===== src/rtl/sr_latch_bist.sv =====
// sr_latch_bist: BIST driver/checker for a NOR SR latch.
// Define SR_BIST_FORBIDDEN_EN to add the forbidden S=R=1 step and its recovery.
module sr_latch_bist #(
    parameter int SETTLE_CYC = 2,
    parameter int NUM_PASSES = 1,
    parameter int ERR_W      = 8
) (
    input  logic             clk,
    input  logic             rst_n,
    input  logic             start,
    input  logic             q_in,
    input  logic             qn_in,
    output logic             s_out,
    output logic             r_out,
    output logic             busy,
    output logic             done,
    output logic             pass,
    output logic [ERR_W-1:0] err_cnt,
    output logic [2:0]       fail_step
);

`ifdef SR_BIST_FORBIDDEN_EN
    localparam logic [2:0] LAST_STEP = 3'd6;
`else
    localparam logic [2:0] LAST_STEP = 3'd4;
`endif

    localparam int PC_W = (NUM_PASSES > 1) ? $clog2(NUM_PASSES) : 1;
    localparam int WC_W = $clog2(SETTLE_CYC + 2) + 1;
    localparam logic [PC_W-1:0] PC_LAST = PC_W'(NUM_PASSES - 1);
    localparam logic [WC_W-1:0] WC_LOAD = WC_W'(SETTLE_CYC + 1);
    localparam logic [2:0] NO_FAIL = 3'd7;

    typedef enum logic [2:0] {
        ST_IDLE,
        ST_APPLY,
        ST_WAIT,
        ST_CHECK,
        ST_DONE
    } state_t;

    // {S, R, expected Q, expected Qn} for each step
    function automatic logic [3:0] step_vec(input logic [2:0] idx);
        logic [3:0] v;
        case (idx)
            3'd0:    v = 4'b0101;
            3'd1:    v = 4'b0001;
            3'd2:    v = 4'b1010;
            3'd3:    v = 4'b0010;
            3'd4:    v = 4'b0101;
`ifdef SR_BIST_FORBIDDEN_EN
            3'd5:    v = 4'b1100;
            3'd6:    v = 4'b0101;
`endif
            default: v = 4'b0101;
        endcase
        return v;
    endfunction

    state_t           state_q, state_d;
    logic [2:0]       step_q, step_d;
    logic [PC_W-1:0]  pcnt_q, pcnt_d;
    logic [WC_W-1:0]  wcnt_q, wcnt_d;
    logic             s_q, s_d;
    logic             r_q, r_d;
    logic             busy_q, busy_d;
    logic             done_q, done_d;
    logic             pass_q, pass_d;
    logic [ERR_W-1:0] err_q, err_d;
    logic [2:0]       fail_q, fail_d;
    logic [1:0]       sync1_q, sync2_q;
    logic [3:0]       vec;

    assign vec = step_vec(step_q);

    // Next-state and registered-output logic for the test sequencer
    always_comb begin
        state_d = state_q;
        step_d  = step_q;
        pcnt_d  = pcnt_q;
        wcnt_d  = wcnt_q;
        s_d     = s_q;
        r_d     = r_q;
        busy_d  = busy_q;
        done_d  = 1'b0;
        pass_d  = pass_q;
        err_d   = err_q;
        fail_d  = fail_q;
        case (state_q)
            ST_IDLE: begin
                if (start) begin
                    state_d = ST_APPLY;
                    busy_d  = 1'b1;
                    err_d   = '0;
                    pass_d  = 1'b0;
                    fail_d  = NO_FAIL;
                    step_d  = 3'd0;
                    pcnt_d  = '0;
                end
            end
            ST_APPLY: begin
                s_d     = vec[3];
                r_d     = vec[2];
                wcnt_d  = WC_LOAD;
                state_d = ST_WAIT;
            end
            ST_WAIT: begin
                if (wcnt_q == '0) begin
                    state_d = ST_CHECK;
                end else begin
                    wcnt_d = wcnt_q - 1'b1;
                end
            end
            ST_CHECK: begin
                if (sync2_q != vec[1:0]) begin
                    if (err_q != '1) begin
                        err_d = err_q + 1'b1;
                    end
                    if (fail_q == NO_FAIL) begin
                        fail_d = step_q;
                    end
                end
                state_d = ST_APPLY;
                if (step_q == LAST_STEP) begin
                    step_d = 3'd0;
                    if (pcnt_q == PC_LAST) begin
                        state_d = ST_DONE;
                        done_d  = 1'b1;
                        busy_d  = 1'b0;
                        pass_d  = (err_d == '0);
                    end else begin
                        pcnt_d = pcnt_q + 1'b1;
                    end
                end else begin
                    step_d = step_q + 3'd1;
                end
            end
            ST_DONE: begin
                state_d = ST_IDLE;
            end
            default: begin
                state_d = ST_IDLE;
            end
        endcase
    end

    // State, output and Q/Qn synchroniser registers
    always_ff @(posedge clk or negedge rst_n) begin
        if (!rst_n) begin
            state_q <= ST_IDLE;
            step_q  <= 3'd0;
            pcnt_q  <= '0;
            wcnt_q  <= '0;
            s_q     <= 1'b0;
            r_q     <= 1'b1;
            busy_q  <= 1'b0;
            done_q  <= 1'b0;
            pass_q  <= 1'b0;
            err_q   <= '0;
            fail_q  <= NO_FAIL;
            sync1_q <= 2'b00;
            sync2_q <= 2'b00;
        end else begin
            state_q <= state_d;
            step_q  <= step_d;
            pcnt_q  <= pcnt_d;
            wcnt_q  <= wcnt_d;
            s_q     <= s_d;
            r_q     <= r_d;
            busy_q  <= busy_d;
            done_q  <= done_d;
            pass_q  <= pass_d;
            err_q   <= err_d;
            fail_q  <= fail_d;
            sync1_q <= {q_in, qn_in};
            sync2_q <= sync1_q;
        end
    end

    assign s_out     = s_q;
    assign r_out     = r_q;
    assign busy      = busy_q;
    assign done      = done_q;
    assign pass      = pass_q;
    assign err_cnt   = err_q;
    assign fail_step = fail_q;

endmodule


===== config.mk =====
export PLATFORM = asap7
export DESIGN_NAME = sr_latch_bist
export DESIGN_NICKNAME = d
export VERILOG_FILES = /design/src/rtl/sr_latch_bist.sv
export SDC_FILE = /design/constraint.sdc
export NUM_CORES = 1
export LEC_CHECK = 0
export ABC_AREA = 0
export ABC_CLOCK_PERIOD_IN_PS = 280
export BUFFER_PORTS_ARGS = -buffer_cell BUFx2_ASAP7_75t_R
export CORE_MARGIN = 0.75
export CORE_UTILIZATION = 35
export CORNER = TC
export CTS_BUF_LIST = BUFx16f_ASAP7_75t_R
export CTS_CLUSTER_DIAMETER = 40
export DETAILED_ROUTE_END_ITERATION = 6
export GPL_TIMING_DRIVEN = 1
export HOLD_SLACK_MARGIN = 15.0
export MAX_ROUTING_LAYER = M5
export PLACE_DENSITY = 0.59
export SETUP_SLACK_MARGIN = 2.0
export SYNTH_ARGS = -nofsm -noshare
export SYNTH_HDL_FRONTEND = slang
export SYNTH_SLANG_ARGS = --single-unit

===== constraint.sdc =====
# times in ps, capacitances in fF
create_clock -name clk -period 280 [get_ports clk]
set_input_delay 42 -clock clk [delete_from_list [all_inputs] [get_ports clk]]
set_output_delay 42 -clock clk [all_outputs]
set_load 10 [all_outputs]

# [Word level (Yosys, flattened, before mapping)]
# Cells that the tools add are included.
[totals] in_bits=5 ff_bits=30 wordCells=79
[classes] n_reduce_logical=11 eq_ne=17 addsub=4 muxes=34
[ops] op="$mux W8" n=4
[ops] op="$mux W3" n=10
[ops] op="$pmux W3 S2" n=3
[ops] op="$pmux W8 S2" n=1
[ops] op="$ne A2 B2 Y1 const B" n=7
[ops] op="$eq A3 B2 Y1 const B" n=4
[ops] op="$pmux W3 S4" n=1
[ops] op="$pmux W4 S3" n=1
[ops] op="$mux W1" n=11
[ops] op="$add A8 B1 Y8 const B" n=1
[ops] op="$logic_not A8 Y1" n=1
[ops] op="$ne A8 B8 Y1 const B" n=1
[ops] op="$reduce_and A4 Y1" n=2
[ops] op="$eq A3 B1 Y1 const B" n=2
[ops] op="$eq A3 B3 Y1 const B" n=2
[ops] op="$logic_not A3 Y1" n=2
[ops] op="$pmux W1 S2" n=3
[ops] op="$reduce_and A2 Y1" n=3
[ops] op="$reduce_bool A2 Y1" n=2
[ops] op="$add A3 B1 Y3 const B" n=1
[ops] op="$reduce_and A3 Y1" n=1
[ops] op="$sub A3 B1 Y3 const B" n=1
[ops] op="$ne A2 B2 Y1" n=1
[ops] op="$add A1 B1 Y1 const B" n=1

# [Depth between registers and ports, before layout]
# Gate-level depths: netlist (run 1).
[depth] word_depth=9 mapped_depth=8 depth_no_buf=6

# [Worst setup path after synthesis (run 1)]
# No wires, ideal clock.
[synth_path] path_type="reg-to-reg" start="register err_q[1], in the netlist err_cnt[1]" end="register pass_q, in the netlist pass" path_buffers=1 synth_period_minus_slack_ps=293.1 path_stages_with_launch=8 slack_ps=-13.1 arrival_time_ps=269.7 setup_time_ps=23.4 cell_sequence="DFFASRHQNx1 > OR4x1 > BUFx6f > OR3x1 > OR3x2 > XNOR2x1 > AND3x1 > AO32x1"
[synth_between] elab_chain_cells=8
[synth_rtl] element="start, declared" line="69" source="logic [ERR_W-1:0] err_q, err_d;"
[synth_rtl] element="start signal, assigned" line="173" source="err_q <= err_d;"
[synth_rtl] element="$add A8 B1 Y8 / $ne A8 B8 Y1 (equally long branches)" line="117, 116"
[synth_rtl] element="$mux W8" line="116" source="if (err_q != '1) begin"
[synth_rtl] element="$mux W8 (*)" line="115" source="if (sync2_q != vec[1:0]) begin"
[synth_rtl] element="$mux W8 (*)" line="89" source="case (state_q)"
[synth_rtl] element="$logic_not A8 Y1 (*)" line="130" source="pass_d = (err_d == '0);"
[synth_rtl] element="$mux W1 (*)" line="126" source="if (pcnt_q == PC_LAST) begin"
[synth_rtl] element="$mux W1 (*)" line="124" source="if (step_q == LAST_STEP) begin"
[synth_rtl] element="$pmux W1 S2 (*)" line="89"
[synth_rtl] element="end signal, assigned" line="172" source="pass_q <= pass_d;"
[synth_rtl] element="end, declared" line="68" source="logic pass_q, pass_d;"
# Mark *: on every way between the ends. The rest lies on a longest branch, timed or not. The select of a mux whose other input is x is not followed.
# A chain may end at the register's enable or synchronous reset.

# [Worst setup path in the final report (run 1)]
[layout_path] start="register err_q[2], in the netlist err_cnt[2]" end="register pass_q, in the netlist pass"
# The elaborated chain is that of the path after synthesis.

==> results of run 1 <==
-- synthesized netlist by cell type (2+ instances only) --
| master | instances | area (µm²) |
|---|---|---|
| AND3x1 | 8 | 0.700 |
| AO32x1 | 3 | 0.350 |
| AND2x2 | 5 | 0.437 |
| AND4x1 | 4 | 0.408 |
| OA211x2 | 5 | 0.583 |
| INVx1 | 30 | 1.31 |
| NAND2x1 | 9 | 0.787 |
| OR3x1 | 6 | 0.525 |
| AO21x1 | 15 | 1.31 |
| BUFx2 | 7 | 0.510 |
| OAI21x1 | 3 | 0.350 |
| AO22x1 | 3 | 0.394 |
| OAI22x1 | 2 | 0.292 |
| XOR2x2 | 2 | 0.321 |
| OR2x2 | 4 | 0.350 |
| NOR2x1 | 8 | 0.700 |
| OR4x1 | 6 | 0.612 |
| XNOR2x2 | 2 | 0.321 |
| DFFASRHQNx1 | 29 | 11.0 |
| AOI21x1 | 3 | 0.350 |
| BUFx6f | 2 | 0.292 |
| OA21x2 | 6 | 0.612 |
| OR5x1 | 2 | 0.233 |
-- final cells by class --
cell class | count | area [µm²]
Fill cell | 358 | 35.3
Sequential cell | 29 | 11.0
Clock inverter | 3 | 0.175
Tap cell | 60 | 1.75
Timing Repair Buffer | 44 | 3.51
Multi-Input combinational cell | 99 | 10.1
Clock buffer | 5 | 1.60
Tie cell | 29 | 1.27
Inverter | 30 | 1.33
-- registers in the layout, indices dropped and copies added (netlist names), 2 cells and up --
name       flops
err_cnt        8
sync1_q        2
state_q        3
wcnt_q         3
sync2_q        2
fail_step      3
step_q         3
-- through the flow --
stage	cell area [µm²]	TNS (ps)	std cells	hold WS [ps]	util (%)
floorplan	24.6	-11.6	197	15.3	-
global placement	28.7	0	288	47.0	43.5
detailed placement	28.7	0	288	47.3	43.5
CTS	30.7	0	299	21.2	46.5
global route	30.7	0	299	21.3	46.5
finish	30.7	0	299	21.9	46.5
-- worst paths after layout --
check	end	startpoint	slack, ps	cells after the start
max in group asynchronous	step_q[1]	rst_n	191	3
worst max register to register	pass	err_cnt[2]	12	6
min in group asynchronous	wcnt_q[0]	rst_n	24	2
worst min-delay path	sync1_q[1]	q_in	22	2
worst min register to register	sync2_q[0]	sync1_q[0]	47	1
worst max-delay path	pass	err_cnt[2]	12	6
-- per-layer routing --
| metal | part of all wire, % | vias up | wire, µm |
|---|---|---|---|
| M1 | - | 671 | - |
| M2 | 40 | 927 | 170 |
| M3 | 48 | 87 | 207 |
| M4 | 9.1 | 17 | 39 |
| M5 | 2.8 | 0 | 12 |
| M6 | 0 | 0 | 0 |
| M7 | 0 | - | 0 |
-- cell usage in the layout (no fill, tap or decap), types with 8 or more instances in the layout --
| cell type | n |
|---|---|
| INVx1 | 29 |
| DFFASRHQNx1 | 29 |
| AO21x1 | 15 |
| NAND2x1 | 9 |
| BUFx3 | 21 |
| TIEHIx1 | 29 |
| AND3x1 | 8 |
| NOR2x1 | 8 |
| BUFx2 | 23 |
-- power by group through the flow --
stage | clock network [mW] | logic, mW | registers, mW
finish | 0.181 | 0.344 | 0.172
global route | 0.189 | 0.359 | 0.175
CTS | 0.184 | 0.346 | 0.172
detailed placement | 0 | 0.344 | 0.174
global placement | 0 | 0.344 | 0.173
floorplan | 0 | 0.277 | 0.175
-- kinds of logic (layout without fill, tap and decap cells) --
logic type | Yosys count | count (layout) | share of synthesized area (%)
simple gates | 54 | 54 | 21.5
other cells | 1 | 29 | 0.188
xor+xnor | 5 | 5 | 3.50
flops | 29 | 29 | 47.2
buf+inv | 40 | 82 | 9.44
compound gates | 40 | 40 | 18.2
-- repair_timing --
item / in CTS / in global routing
hold endpoints to repair: 9 / 0
hold buffers: 3 / 0
resized for setup: 0 / 0
==> impl_metrics.ini, run 1 <==
[routing]
drt_iter0_drc = 36
drtPass1Iterations = 3
vias_per_cell = 5.69
num_vias = 1702
drc = 0
routed_wl_um = 430
wl_per_cell_um = 1.44
final_antenna_net_count = 0

[worst_hold_path]
worstHoldPathType = input port to flip-flop

[timing]
clock.fmax_mhz = 3730
drv_slew = 0
finalClockSkew_ps = 2.29
finalCritPeriodShare_pct = 95.7
fin_crit_ps = 268
hold_violations = 0
tightest_slew_ps = 61.9
finalSetupViolations = 0
layout_setup_ws_ps = 12.1
rsz0062_at_grt = no
slew_headroom_pct = 80.7

[setup_path]
cp_cell_sequence = OR4x1, OR3x1, OR3x2, XNOR2x1, AND3x1, AO32x1
path_class = flip-flop to flip-flop
crit_buf_inv = 0
worstSetupStartpointType = flip-flop
critPathArrivalTime_ps = 288
cp.required_ps = 300
slowest_stage = DFFASRHQNx1
cp_max_fo = 4
critPathTopFamily = simple AND/OR/NAND/NOR gates
cp-end-kind = flip-flop
slowest_delay_ps = 59

[clock_tree]
cts_setup_buffers = 0
path_clk_slew_ps = 9
clockRootBuffer = BUFx16f
numClockSinks = 29
insertion_delay_ps = 39
h-tree-depth = 2
cts_tree = built
cts-buffers-inserted = 5
clk_path_buf_depth = 2

[die]
core_um2 = 66.0
fp.dieW_um = 9.66
boundaryPins = 21
dieArea_um2 = 93.3
die_h_um = 9.66
start_util_pct = 35.3
fp-row-count = 30

[yosys]
ys_seq_area_share_pct = 47.2
ys.flop_type = DFFASRHQNx1
ys_seq_elements = 29
async_reset_ff_share_pct = 100
synth_cell_types = 28
netlist_area_um2 = 23.3
yosysWarnings = 1
avgSynthCellArea_um2 = 0.138
synth_cells = 169

[global_routing]
grt.overflow.total = 0
globalRouteTotalUtil_pct = 8.13
grt_pass1_vias = 1524
m4_usage_pct = 2.04
grt_max_degree = 19
grt_pass1_wl_um = 702
m2_usage_pct = 14.5
grtUsagem3_pct = 11.7
busiest_layer = M2

[finish]
drive_gt1_share_pct = 33.1
nets = 243
syn_to_final_growth_pct = 31.8
n_antenna_cell = 0

[power_and_ir_drop]
swShare_pct = 40.4
power_frac_seq_pct = 24.7
combPwrFrac_pct = 49.3
pwr-share-clk_pct = 26.0
power_density_mw_per_mm2 = 22700
p_switching_mw = 0.282
p_int_mw = 0.416
ir_worst_vdd_uv = 4390
power_mw = 0.698
p_leak_nw = 24.0

[placed_design]
place.gp.congestion = 0.611
place_ws_ps = 12.6
hpwl_um = 339
io_buffers = 20

[run]
max-cap-violations = 0

[status]
outcome = finished clean
Note: power is estimated with default switching activity, not from simulation.
==> inputs of run 2 (changes only) <==
- CORE_MARGIN: 0.75 -> default
- CORE_UTILIZATION: 35 -> 52
- PLACE_DENSITY: 0.59 -> 0.8
==> run 2 against run 1 <==
Global-route usage increased by 1.3 points. Cell area decreased by 1.9%. Fmax decreased by 0.62%. Wire length decreased by 4.7%. Core utilization increased by 24 points. Critical path depth unchanged. Worst hold slack improved by 0.68 ps. Cell count decreased by 5.0%. Largest cell class unchanged. Largest power group unchanged. Highest routed layer unchanged.
==> impl_metrics.ini, run 2 (synthesis gave the netlist of run 1 again) <==
[timing]
drv_slew = 0
finalSetupViolations = 0
slew_headroom_pct = 59.4
fin_crit_ps = 270
whs_ps = 22.6
clock.fmax_mhz = 3710
hold_violations = 0
finalClockSkew_ps = 1.87
tightest_slew_ps = 130
finalCritPeriodShare_pct = 96.3
layout_setup_ws_ps = 10.4
rsz0062_at_grt = no

[global_routing]
globalRouteTotalUtil_pct = 9.46
grt_pass1_vias = 1583
grt.overflow.total = 0
grt_max_degree = 30
grt_pass1_wl_um = 705

[die]
boundaryPins = 21
die_h_um = 8.70
fp-row-count = 24
dieArea_um2 = 75.6
start_util_pct = 54.2
core_um2 = 43.0
fp.dieW_um = 8.70

[finish]
final_cells = 284
n_antenna_cell = 0
nets = 241
n_fill_cell = 227
largest_reg_flops = 8
regArea_um2 = 11.0
final_common_cell = INVx1
finish.utilization_pct = 70.0
drive_gt1_share_pct = 31.8
multi_input_area_um2 = 10.1
final_cell_mix = 30 x INVx1, 29 x DFFASRHQNx1, 29 x TIEHIx1
syn_to_final_growth_pct = 29.3

[clock_tree]
clk_path_buf_depth = 2
insertion_delay_ps = 39
h-tree-depth = 2
path_clk_slew_ps = 9
cts-resized-gates = 0
numClockSinks = 29
clockRootBuffer = BUFx16f
cts_tree = built
cts-buffers-inserted = 5

[routing]
drc = 0
drtPass1Iterations = 3
num_vias = 1693
final_antenna_net_count = 0
drt_iter0_drc = 18
routed_wl_um = 410
vias_per_cell = 5.96
wl_per_cell_um = 1.44

[run]
max-cap-violations = 0

[setup_path]
slowest_stage = DFFASRHQNx1
slowest_delay_ps = 58
critPathArrivalTime_ps = 289
path_class = flip-flop to flip-flop
cp_max_fo = 5
cp_cell_sequence = OR4x1, OR3x1, OR3x2, XNOR2x1, AND3x1, AO32x1
worstSetupStartpointType = flip-flop
cp.required_ps = 300
cp-end-kind = flip-flop

[placed_design]
dpl.cell_count = 274
io_buffers = 20
hpwl_um = 313
place_ws_ps = 7.77
place.gp.congestion = 0.541

[power_and_ir_drop]
p_leak_nw = 23.8
power_density_mw_per_mm2 = 23000
ir_worst_vdd_uv = 5270

[status]
outcome = finished clean

[worst_hold_path]
worstHoldPathType = input port to flip-flop
[run 2: changes by cell type in the layout (fill, tap and decap cells not counted)]
| cell | before | now |
|---|---|---|
| BUFx2 | 23 | 22 |
| BUFx3 | 21 | 20 |
| INVx1 | 29 | 30 |
| INVx2 | 4 | 2 |
[run 2: timing repair]
action	in CTS	in global routing
setup buffers	0	1
hold buffers	2	0
setup endpoints to repair	0	1
endpoints found under the hold margin	2	0
[run 2: per-layer routing]
| metal | routed length [µm] | vias to the layer above | GRT usage (%) |
|---|---|---|---|
| M1 | - | 666 | - |
| M2 | 160 | 931 | 16.9 |
| M3 | 204 | 76 | 13.7 |
| M4 | 33 | 20 | 2.38 |
| M5 | 12 | 0 | 2.55 |
| M6 | 0 | 0 | - |
| M7 | 0 | - | - |
[run 2: worst max-delay path: cells and delay by family, from the launching register on]
family / cells / cell delay, ps
and+or+nand+nor: 4 / 153
AOI/OAI and AO/OA: 1 / 24
xor gates and xnor gates: 1 / 14
DFF: 1 / 58
[run 2: through the flow]
step | power (mW) | cell area, µm² | setup TNS (ps)
2_1_floorplan | 0.452 | 24.6 | -11.6
3_3_place_gp | 0.513 | 28.2 | 0
3_5_place_dp | 0.515 | 28.2 | 0
4_1_cts | 0.693 | 30.0 | 0
5_1_grt | 0.714 | 30.1 | 0
6_report | 0.692 | 30.1 | 0
[run 2: power by group]
group,internal (mW),total (mW),switching [mW],leakage (nW)
sequential,0.149,0.173,0.0232,4.77
clock,0.124,0.177,0.0526,2.63
combinational,0.139,0.343,0.204,16.4
[run 2: area by class of cell]
cell class              count  area share (%)
clock buffers               5            5.32
clock inverters             2           0.339
inverters                  30            4.40
multi-input cells          99            33.5
flip-flops and latches     29            36.5
well taps                  48            4.64
tie cells                  29            4.21
repair buffers             42            11.1
[run 2: final timing paths]
kind                       slack, ps  depth (start not counted)           end        from
max in group asynchronous        193                          1  fail_step[1]       rst_n
max reg2reg                       10                          6          pass  err_cnt[1]
min in group asynchronous         24                          1         s_out       rst_n
min reg2reg                       47                          1    sync2_q[0]  sync1_q[0]
max                               10                          6          pass  err_cnt[1]
min                               23                          2    sync1_q[1]        q_in
==> inputs of run 3 (changes only) <==
- ABC_AREA: 0 -> 1
- SETUP_SLACK_MARGIN: 2.0 -> 50.0
==> run 3 against run 2 <==
Total power up 15%. Wire length increased by 14%. Worst hold slack worse by 0.36 ps. Fmax grew 1.7%. Core utilization increased by 6.7 points. Synthesized cell count up 0.59%. Cell area increased by 10%. Combinational power increased by 26%. Critical path type unchanged. Global-route usage increased by 0.65 points.
==> impl_metrics.ini, run 3 <==
[status]
outcome = finished clean

[placed_design]
place_area_um2 = 29.0
place_ws_ps = 9.10
dpl.cell_count = 277
hpwl_um = 316
io_buffers = 20
place.gp.congestion = 0.574

[setup_path]
r2r_setup_slack_ps = 15
cp_max_fo = 5
ff2ff_path_depth = 8
r2r_start = step_q[1]
critPathArrivalTime_ps = 282
cp.required_ps = 298
reg2reg_to = fail_step[2]
path_class = flip-flop to flip-flop
cp-end-kind = flip-flop
worstSetupStartpointType = flip-flop

[clock_tree]
cts_tree = built
insertion_delay_ps = 39
numClockSinks = 29
path_clk_slew_ps = 9
clk_path_buf_depth = 2
clockRootBuffer = BUFx16f
h-tree-depth = 2
cts-buffers-inserted = 5

[yosys]
async_reset_ff_share_pct = 100
yosysMostFrequentCell = INVx1
ys_seq_elements = 29
ys.flop_type = DFFASRHQNx1
yosysTopAreaCellShare_pct = 46.1
synth_common_cells = 36 x INVx1, 29 x DFFASRHQNx1, 14 x NAND2x1
synth_area_leader_cell = DFFASRHQNx1
ys_seq_area_share_pct = 46.1
synth_cells = 170
avgSynthCellArea_um2 = 0.140
synth_cell_types = 26
netlist_area_um2 = 23.9
ys_top_cells_by_area = DFFASRHQNx1 46%, INVx1 6.6%, OAI21x1 5.4%, NAND2x1 5.1%, AOI21x1 3.9%
yosysWarnings = 1

[finish]
regArea_um2 = 11.0
final_common_cell = INVx1
final_cells = 305
final_cell_mix = 33 x INVx1, 29 x DFFASRHQNx1, 29 x TIEHIx1
n_antenna_cell = 0
syn_to_final_growth_pct = 39.5
largest_reg_flops = 8
fin_area_um2 = 33.3
drive_gt1_share_pct = 36.2
nets = 261
multi_input_area_um2 = 11.0
n_fill_cell = 198

[routing]
vias_per_cell = 5.99
m2Wirelength_um = 156
num_vias = 1826
drt_iter0_drc = 56
drc = 0
m4_length_um = 41
wl_per_cell_um = 1.53
routed_wl_um = 466
route.top_layer_used = M5
drtPass1Iterations = 2
wl_m3_um = 255
final_antenna_net_count = 0

[timing]
hold_violations = 0
tightest_slew_ps = 132
layout_setup_ws_ps = 15.1
slew_headroom_pct = 58.6
finalClockSkew_ps = 1.88
finalCritPeriodShare_pct = 94.6
drv_slew = 0
rsz0062_at_grt = yes
fin_crit_ps = 265
clock.fmax_mhz = 3770
finalSetupViolations = 0

[worst_hold_path]
min_from = qn_in
hold_depth = 2
min_to = sync1_q[0]
worstHoldPathType = input port to flip-flop

[global_routing]
grt_max_degree = 30
globalRouteTotalUtil_pct = 10.1
grt.overflow.total = 0
grt_pass1_wl_um = 749
grt_pass1_vias = 1666

[die]
dieArea_um2 = 77.0
fp-row-count = 24
fp.dieW_um = 8.77
die_h_um = 8.77
start_util_pct = 55.0
boundaryPins = 21
core_um2 = 43.4

[power_and_ir_drop]
power_density_mw_per_mm2 = 23900
power_mw = 0.795
p_leak_nw = 26.9
ir_worst_vdd_uv = 5640

[run]
max-cap-violations = 0
## run 3: logic make-up after synthesis
logic type,synth area share [%]
buffers and inverters,8.80
DFF,46.1
other,0.183
xor gates and xnor gates,2.08
AOI/OAI and AO/OA,20.8
and+or+nand+nor,22.1
## run 3: layer usage
metal	track usage (%)	up-vias
M1	-	682
M2	16.2	1021
M3	15.8	106
M4	3.06	17
M5	2.81	0
M6	-	0
M7	-	-
## run 3: final cells by class
| type | count | area share [%] |
|---|---|---|
| multi-input cells | 97 | 32.9 |
| clock inverters | 3 | 0.526 |
| clock buffers | 5 | 4.82 |
| inverters | 42 | 6.35 |
| tie cells | 29 | 3.81 |
| repair buffers | 52 | 14.3 |
| flip-flops and latches | 29 | 33.0 |
| well taps | 48 | 4.20 |
## run 3: power by group
group	internal (mW)	switching, mW	leakage, nW	total (mW)
clock network	0.126	0.0562	2.71	0.182
logic	0.173	0.259	19.5	0.432
registers	0.151	0.0303	4.70	0.182
## run 3: stage by stage
stage	setup TNS (ps)	hold WS, ps	util [%]
after floorplan	-13.2	15.3	-
after global placement	0	47.5	66.8
after detailed placement	0	47.5	66.8
after CTS	0	21.5	74.5
after global routing	0	21.3	76.7
final	0	22.3	76.7
## run 3: worst max path at each step
stage,startpoint,end,slack (ps),depth (start not counted)
after floorplan,step_q[1],fail_step[0],-4,8
after global placement,step_q[2],fail_step[0],12,8
after detailed placement,step_q[1],fail_step[0],9,8
after CTS,step_q[2],fail_step[1],16,8
after global routing,step_q[2],fail_step[2],7,8
final,step_q[1],fail_step[2],15,8
## run 3: repair_timing
action	CTS	global route
hold endpoints to repair	2	0
pin swaps	19	6
setup buffers	13	5
setup endpoints to repair	15	20
resized for setup	9	18
hold buffers	2	0
## run 3: critical path, cell delays in order (launching register included)
cell	delay (ps)
DFFASRHQNx1	75
INVx2	18
NAND2x1	15
NAND2x2	20
NAND2x2	13
OR4x1	36
AOI21x1	33
OAI21x1	22
OAI21x1	10
